## config.mk

```make
export PLATFORM = ihp-sg13g2
export DESIGN_NAME = data_mover_sched
export DESIGN_NICKNAME = d
export VERILOG_FILES = /design/src/rtl/data_mover_sched.sv
export SDC_FILE = /design/constraint.sdc
export NUM_CORES = 2
export LEC_CHECK = 0
export BUFFER_PORTS_ARGS = -buffer_cell sg13g2_buf_2
export CELL_PAD_IN_SITES_DETAIL_PLACEMENT = 0
export CELL_PAD_IN_SITES_GLOBAL_PLACEMENT = 1
export CORE_MARGIN = 22
export CORE_UTILIZATION = 46
export CTS_BUF_LIST = sg13g2_buf_16
export DETAILED_ROUTE_END_ITERATION = 6
export GPL_TIMING_DRIVEN = 0
export PLACE_DENSITY = 0.79
export SYNTH_ARGS = -nofsm -noshare
export SYNTH_HDL_FRONTEND = slang
export SYNTH_SLANG_ARGS = --single-unit
```

## constraint.sdc

```tcl
create_clock -name aclk -period 2.8 [get_ports aclk]
set_input_delay 0.42 -clock aclk [delete_from_list [all_inputs] [get_ports aclk]]
set_output_delay 0.42 -clock aclk [all_outputs]
set_load 0.03 [all_outputs]
```

## src/rtl/data_mover_sched.sv

```systemverilog
// Round-robin descriptor scheduler: per-channel FIFOs feeding one data mover transfer at a time.
// Optional sticky completion interrupt when DM_SCHED_IRQ_EN is defined.
module data_mover_sched #(
  parameter int unsigned ADDR_WIDTH = 64,
  parameter int unsigned NUM_CH     = 4,
  parameter int unsigned QDEPTH     = 4,
  localparam int unsigned CH_W      = $clog2(NUM_CH),
  localparam int unsigned CNT_W     = $clog2(QDEPTH) + 1
) (
  input  logic                  aclk,
  input  logic                  aresetn,
  input  logic [CH_W-1:0]       cpu_ch,
  input  logic [ADDR_WIDTH-1:0] cpu_ddr_addr,
  input  logic [ADDR_WIDTH-1:0] cpu_bram_addr,
  input  logic [ADDR_WIDTH-1:0] cpu_length,
  input  logic                  cpu_valid,
  output logic                  cpu_ready,
  output logic [NUM_CH-1:0]     ch_busy,
  output logic                  busy,
  output logic [ADDR_WIDTH-1:0] dm_ddr_addr,
  output logic [ADDR_WIDTH-1:0] dm_bram_addr,
  output logic [ADDR_WIDTH-1:0] dm_length,
  output logic [CH_W-1:0]       dm_ch,
  output logic                  dm_valid,
  input  logic                  dm_ready,
  input  logic                  dm_done,
  output logic                  done_valid,
  output logic [CH_W-1:0]       done_ch,
  input  logic [NUM_CH-1:0]     irq_clear,
  output logic [NUM_CH-1:0]     irq_status,
  output logic                  irq
);

  localparam int unsigned PTR_W = $clog2(QDEPTH);

  typedef enum logic [1:0] {S_IDLE, S_ISSUE, S_AWAIT} state_t;

  state_t                r_state;
  logic [CH_W-1:0]       r_rr_last;
  logic [ADDR_WIDTH-1:0] r_dm_ddr, r_dm_bram, r_dm_len;
  logic [CH_W-1:0]       r_dm_ch;
  logic                  r_dm_valid;
  logic                  r_done_valid;
  logic [CH_W-1:0]       r_done_ch;

  logic                  w_push, w_pop, w_any;
  logic [CH_W-1:0]       w_grant;
  logic [NUM_CH-1:0]     w_push_oh, w_pop_oh, w_nonempty, w_full, w_ch_busy;
  logic [ADDR_WIDTH-1:0] w_head_ddr  [NUM_CH];
  logic [ADDR_WIDTH-1:0] w_head_bram [NUM_CH];
  logic [ADDR_WIDTH-1:0] w_head_len  [NUM_CH];

  // Zero-length descriptors complete the handshake but never enter a FIFO.
  assign cpu_ready = !w_full[cpu_ch];
  assign w_push    = cpu_valid && cpu_ready && (cpu_length != '0);
  assign w_pop     = (r_state == S_IDLE) && w_any;

  for (genvar g = 0; g < NUM_CH; g++) begin : g_ch
    logic [ADDR_WIDTH-1:0] r_ddr  [QDEPTH];
    logic [ADDR_WIDTH-1:0] r_bram [QDEPTH];
    logic [ADDR_WIDTH-1:0] r_len  [QDEPTH];
    logic [PTR_W-1:0]      r_wptr, r_rptr;
    logic [CNT_W-1:0]      r_cnt;

    assign w_push_oh[g]   = w_push && (cpu_ch == CH_W'(g));
    assign w_pop_oh[g]    = w_pop && (w_grant == CH_W'(g));
    assign w_nonempty[g]  = (r_cnt != '0);
    assign w_full[g]      = (r_cnt >= CNT_W'(QDEPTH));
    assign w_head_ddr[g]  = r_ddr[r_rptr];
    assign w_head_bram[g] = r_bram[r_rptr];
    assign w_head_len[g]  = r_len[r_rptr];
    assign w_ch_busy[g]   = w_nonempty[g] || ((r_state != S_IDLE) && (r_dm_ch == CH_W'(g)));

    always_ff @(posedge aclk) begin
      if (w_push_oh[g]) begin
        r_ddr[r_wptr]  <= cpu_ddr_addr;
        r_bram[r_wptr] <= cpu_bram_addr;
        r_len[r_wptr]  <= cpu_length;
      end
    end

    always_ff @(posedge aclk or negedge aresetn) begin
      if (!aresetn) begin
        r_wptr <= '0;
        r_rptr <= '0;
        r_cnt  <= '0;
      end else begin
        if (w_push_oh[g]) r_wptr <= r_wptr + PTR_W'(1);
        if (w_pop_oh[g])  r_rptr <= r_rptr + PTR_W'(1);
        case ({w_push_oh[g], w_pop_oh[g]})
          2'b10:   r_cnt <= r_cnt + CNT_W'(1);
          2'b01:   r_cnt <= r_cnt - CNT_W'(1);
          default: r_cnt <= r_cnt;
        endcase
      end
    end
  end

  // Search starts one past the last grant so every channel gets a turn.
  always_comb begin
    logic [CH_W-1:0] cand;
    w_any   = 1'b0;
    w_grant = '0;
    cand    = '0;
    for (int unsigned k = 1; k <= NUM_CH; k++) begin
      cand = CH_W'((32'(r_rr_last) + k) % NUM_CH);
      if (!w_any && w_nonempty[cand]) begin
        w_any   = 1'b1;
        w_grant = cand;
      end
    end
  end

  always_ff @(posedge aclk or negedge aresetn) begin
    if (!aresetn) begin
      r_state      <= S_IDLE;
      r_rr_last    <= CH_W'(NUM_CH - 1);
      r_dm_ddr     <= '0;
      r_dm_bram    <= '0;
      r_dm_len     <= '0;
      r_dm_ch      <= '0;
      r_dm_valid   <= 1'b0;
      r_done_valid <= 1'b0;
      r_done_ch    <= '0;
    end else begin
      r_done_valid <= 1'b0;
      case (r_state)
        S_IDLE: if (w_any) begin
          r_dm_ddr   <= w_head_ddr[w_grant];
          r_dm_bram  <= w_head_bram[w_grant];
          r_dm_len   <= w_head_len[w_grant];
          r_dm_ch    <= w_grant;
          r_rr_last  <= w_grant;
          r_dm_valid <= 1'b1;
          r_state    <= S_ISSUE;
        end
        S_ISSUE: if (dm_ready) begin
          r_dm_valid <= 1'b0;
          r_state    <= S_AWAIT;
        end
        S_AWAIT: if (dm_done) begin
          r_done_valid <= 1'b1;
          r_done_ch    <= r_dm_ch;
          r_state      <= S_IDLE;
        end
        default: r_state <= S_IDLE;
      endcase
    end
  end

  assign dm_ddr_addr  = r_dm_ddr;
  assign dm_bram_addr = r_dm_bram;
  assign dm_length    = r_dm_len;
  assign dm_ch        = r_dm_ch;
  assign dm_valid     = r_dm_valid;
  assign done_valid   = r_done_valid;
  assign done_ch      = r_done_ch;
  assign ch_busy      = w_ch_busy;
  assign busy         = |w_ch_busy;

`ifdef DM_SCHED_IRQ_EN
  logic [NUM_CH-1:0] r_irq_status;
  logic              r_irq;

  // A new completion outranks a clear of the same bit in the same cycle.
  always_ff @(posedge aclk or negedge aresetn) begin
    if (!aresetn) begin
      r_irq_status <= '0;
      r_irq        <= 1'b0;
    end else begin
      r_irq_status <= (r_irq_status & ~irq_clear) |
                      (r_done_valid ? (NUM_CH'(1) << r_done_ch) : '0);
      r_irq        <= |r_irq_status;
    end
  end

  assign irq_status = r_irq_status;
  assign irq        = r_irq;
`else
  logic w_unused_irq_clear;
  assign w_unused_irq_clear = ^irq_clear;
  assign irq_status = '0;
  assign irq        = 1'b0;
`endif

endmodule
```

==> results list <==
- Dividing total power by cell area gives a power density of 598 nW/um^2.
* Data arrival time of the critical path: 3300 ps
- Clock root buffer: buf_16
- Category of the most critical setup path: input pin to register
- In the layout the commonest cells are dfrbpq_1, mux2_1, tiehi, buf_1, mux4_1.
- In this run the standard cell core region covers 595,000 um^2.
* DRC marker count from the first detailed-route iteration: between 6,000 and 7,000
- Max Cap Viol: 0
- Warning count from the yosys run: 1
- Static power due to leakage: 19,100 nW
- For this configuration, the core starts out at a cell density of 0.461.
- After the flow finishes, the layout carries non-filler instances totaling about 14,000.
- The worst register-to-register path begins at g_ch[1].r_rptr[0]$_DFFE_PN0P_.
- For this block, the via count after detailed routing is ~95,000.
- At the pin with the least slew margin, the transition time is 969 ps.
- Vias in the first global route: 98,900
- Floorplan die area: 666,000 um^2
- Global-route wire length before repair: 1,010,000 um
- Before CTS, the worst setup slack after placement is -1230 ps.
- Count of input and output buffers: 208
- Worst voltage drop across the vdd grid: 10.9 mV
* Aggregate global-route resource usage: 0.140
- Worst slew margin: 0.613
- Post-synthesis average cell area: 28.5 um^2
- Total number of tap cells: 0
- Number of placed I/O pins: 412
- Routed length on Metal4: 36,800 um
- Before antenna repair, the detailed router went through 5 iterations.
- Post-layout minimum cycle time: 2900 ps
- Worst hold path cell count: 2
- Summed over all layers, the global routing overflow is 0.
* Total of flip-flops plus latches after synthesis: 3,302
* Worst R2R Setup Slack: 50 ps
* Pins over their fanout limit: 7
- Of the available clock period, the critical path in the final layout requires 1.04.
- Vert. Die Dim: 816 um
- Site Rows: just over 200
- CTS clock-pin slew for the worst setup and hold paths: 30 ps
- TritonCTS built the clock tree.
* Kind of start point of the critical path: input pin
- For this run, the top clock speed supported by timing is approximately 340 MHz.
* Length of routed Metal3 wiring: 340,000 um
* Post-DR wirelength/cell: ~52 um
- For this run, the post-layout net count is 14,500.
* Most frequently used flop master after synthesis: dfrbpq_1
- Synthesis produced a netlist whose cell count is 9,626.
* Path depth of the worst reg2reg path: 8
- Number of antenna violations at the first check in global routing: 61
- Post-synthesis sequential area ratio: 0.590
- The layout has 28,900 filler cells.
- # H-tree levels: 6
- Final setup violation count: 167
* Pin count of the biggest net entering global routing: 17
- Overall power consumption after layout is estimated at 198 mW.
- In this run the critical register-to-register path is captured at dm_length[32]$_DFFE_PN0P_.
- Clock latency on the worst-skew pair, taken at its later pin, is between 500 and 600 ps.
- For the worst setup path, the data required time is between 3000 and 4000 ps.
* Worst min-delay path class: input pin to register
- Setup WS post-layout: -103 ps
- Hold worst-path end: g_ch[2].r_len[2][2]$_DFFE_PP_
- Final count of hold timing violations: 0
- Critical path capture point type: register
- Most frequent standard cell in the layout excluding fill and tap cells: dfrbpq_1
* Count of final max-slew check failures: 0
* Vias per cell: approximately 6.6
- Gpl congestion: 0.498
* Detailed-route DRC error count: 0
- Relative area change from synthesis to final layout: 20.3%
* Worst Min Path Start: cpu_length[2]
* CTS sink count: roughly 3,300
- In this run, CTS created clock tree buffers numbering 482.
- Crit Path Max Fanout: 8
* Final HPWL DP: between 500,000 and 600,000 um
- Maximum buffer depth of the clock tree: 4
- DRT Wirelength: ~750,000 um
- Die Wd: 816 um
- After synthesis the cells add up to 274,000 um^2.
- Total placed cells including tap cells: 13,800
* Number of nets with antenna violations after routing: 0
* Minimum hold slack: 155 ps
- The detailed router put a total of 369,000 um of wire on Metal2.
- The flow ran to the end, but the final reports show violations.
* Post-Route Utilization: 0.555
* Maximum clock skew at final layout: 23.9 ps
* Share of layout cells above drive strength 1: 0.0989
* Violations in the final reports: max-fanout violations, negative setup slack
- The synthesized netlist contains 38 unique library cells.
logic make-up (layout without fill, tap and decap cells):
family                 Yosys count  in the layout  synth area share
AO/OA/AOI/OAI                  725            725            0.0289
flip-flops                    3302           3302             0.590
AND/OR/NAND/NOR                224            224           0.00933
XOR/XNOR                        23             23           0.00122
buffers and inverters         1463           3135            0.0576
multiplexers                  3887           3887             0.313
other                            2           3099         0.0000529
where the power goes:
part / switching (mW) / total, mW / internal, mW
Clock: 14.5 / 41.3 / 26.8
Sequential: 7.91 / 101 / 93.0
Combinational: 26.9 / 55.3 / 28.3
Total: 49.4 / 198 / 148
worst max path at each step:
stage,endpoint,start
floorplan,g_ch[0].r_ddr[0][0]$_DFFE_PP_,cpu_length[47]
finish,g_ch[0].r_len[3][60]$_DFFE_PP_,cpu_length[4]
detailed placement,g_ch[0].r_len[0][57]$_DFFE_PP_,cpu_length[1]
CTS,g_ch[0].r_ddr[0][58]$_DFFE_PP_,cpu_length[47]
global route,dm_bram_addr[45]$_DFFE_PN0P_,g_ch[3].r_rptr[0]$_DFFE_PN0P_
global placement,dm_bram_addr[42]$_DFFE_PN0P_,aresetn
routing by layer:
layer   GRT usage  part of all wire
Metal5   0.000851            0.0029
Metal4     0.0135             0.049
Metal2      0.321              0.49
Metal3      0.231              0.45
area by class of cell:
class	instances	area, um^2	share of cell area
flip-flops and latches	3302	162000	0.490
repair buffers	1154	9820	0.0297
multi-input cells	4859	96800	0.293
plain buffers	1155	14200	0.0429
clock inverters	1	7.26	0.0000220
inverters	308	1680	0.00508
tie cells	3077	22300	0.0677
diodes	22	120	0.000363
clock buffers	517	23500	0.0710
synth_stat cells (5+ instances only):
master    instances  area (um^2)
buf_4           232         3370
buf_8           191         4510
buf_1           549         3980
nor4_1           17          185
inv_1           308         1680
xnor2_1          15          218
a221oi_1        154         2240
buf_16           17          771
buf_2           166         1510
or2_1             5         45.4
o21ai_1         128         1160
a21oi_1         157         1420
nand2b_1          7         63.5
nand3_1           6         54.4
xor2_1            8          116
nor3_1           10         90.7
nand2_1          27          196
nand4_1           7         76.2
a22oi_1         286         3100
nor2_1            7         50.8
mux4_1          769        29300
and3_1          105         1330
dfrbpq_1       3302       162000
mux2_1         3118        56600
nor3_2            8          131
or3_1             5         63.5
state kept, by name, summed over array words and instances (netlist names), 12 cells and up:
register / flops
dm_bram_addr: 64
g_ch.r_bram: 1024
dm_length: 64
dm_ddr_addr: 64
g_ch.r_len: 1024
g_ch.r_cnt: 12
g_ch.r_ddr: 1024
through the flow:
stage | TNS, ps | instance area, um^2
after detailed placement | -2285310 | 305000
after floorplan | 0 | 297000
after CTS | 0 | 330000
final | -5530 | 330000
after global routing | -15.7 | 330000
after global placement | -2084990 | 298000
worst max-delay path: stages:
cell           delay, ps
dlygate4sd3_1        370
buf_4                130
nor4_1               260
nand4_1              170
buf_4                130
nor4_2               350
buf_8                180
nor3_1                50
buf_4                 90
and3_2                90
buf_4                 70
buf_8                110
buf_8                140
buf_8                100
buf_1                360
mux2_1               220
what timing repair did:
action                                  4_1_cts  5_1_grt
hold buffers                                101        1
endpoints found under the hold margin       486        1
endpoints found under the setup margin     2056      291
gates resized for setup                      34       45
setup buffers                                 1        1
pin swaps                                     3        2
(Power assumes the default switching activity.)
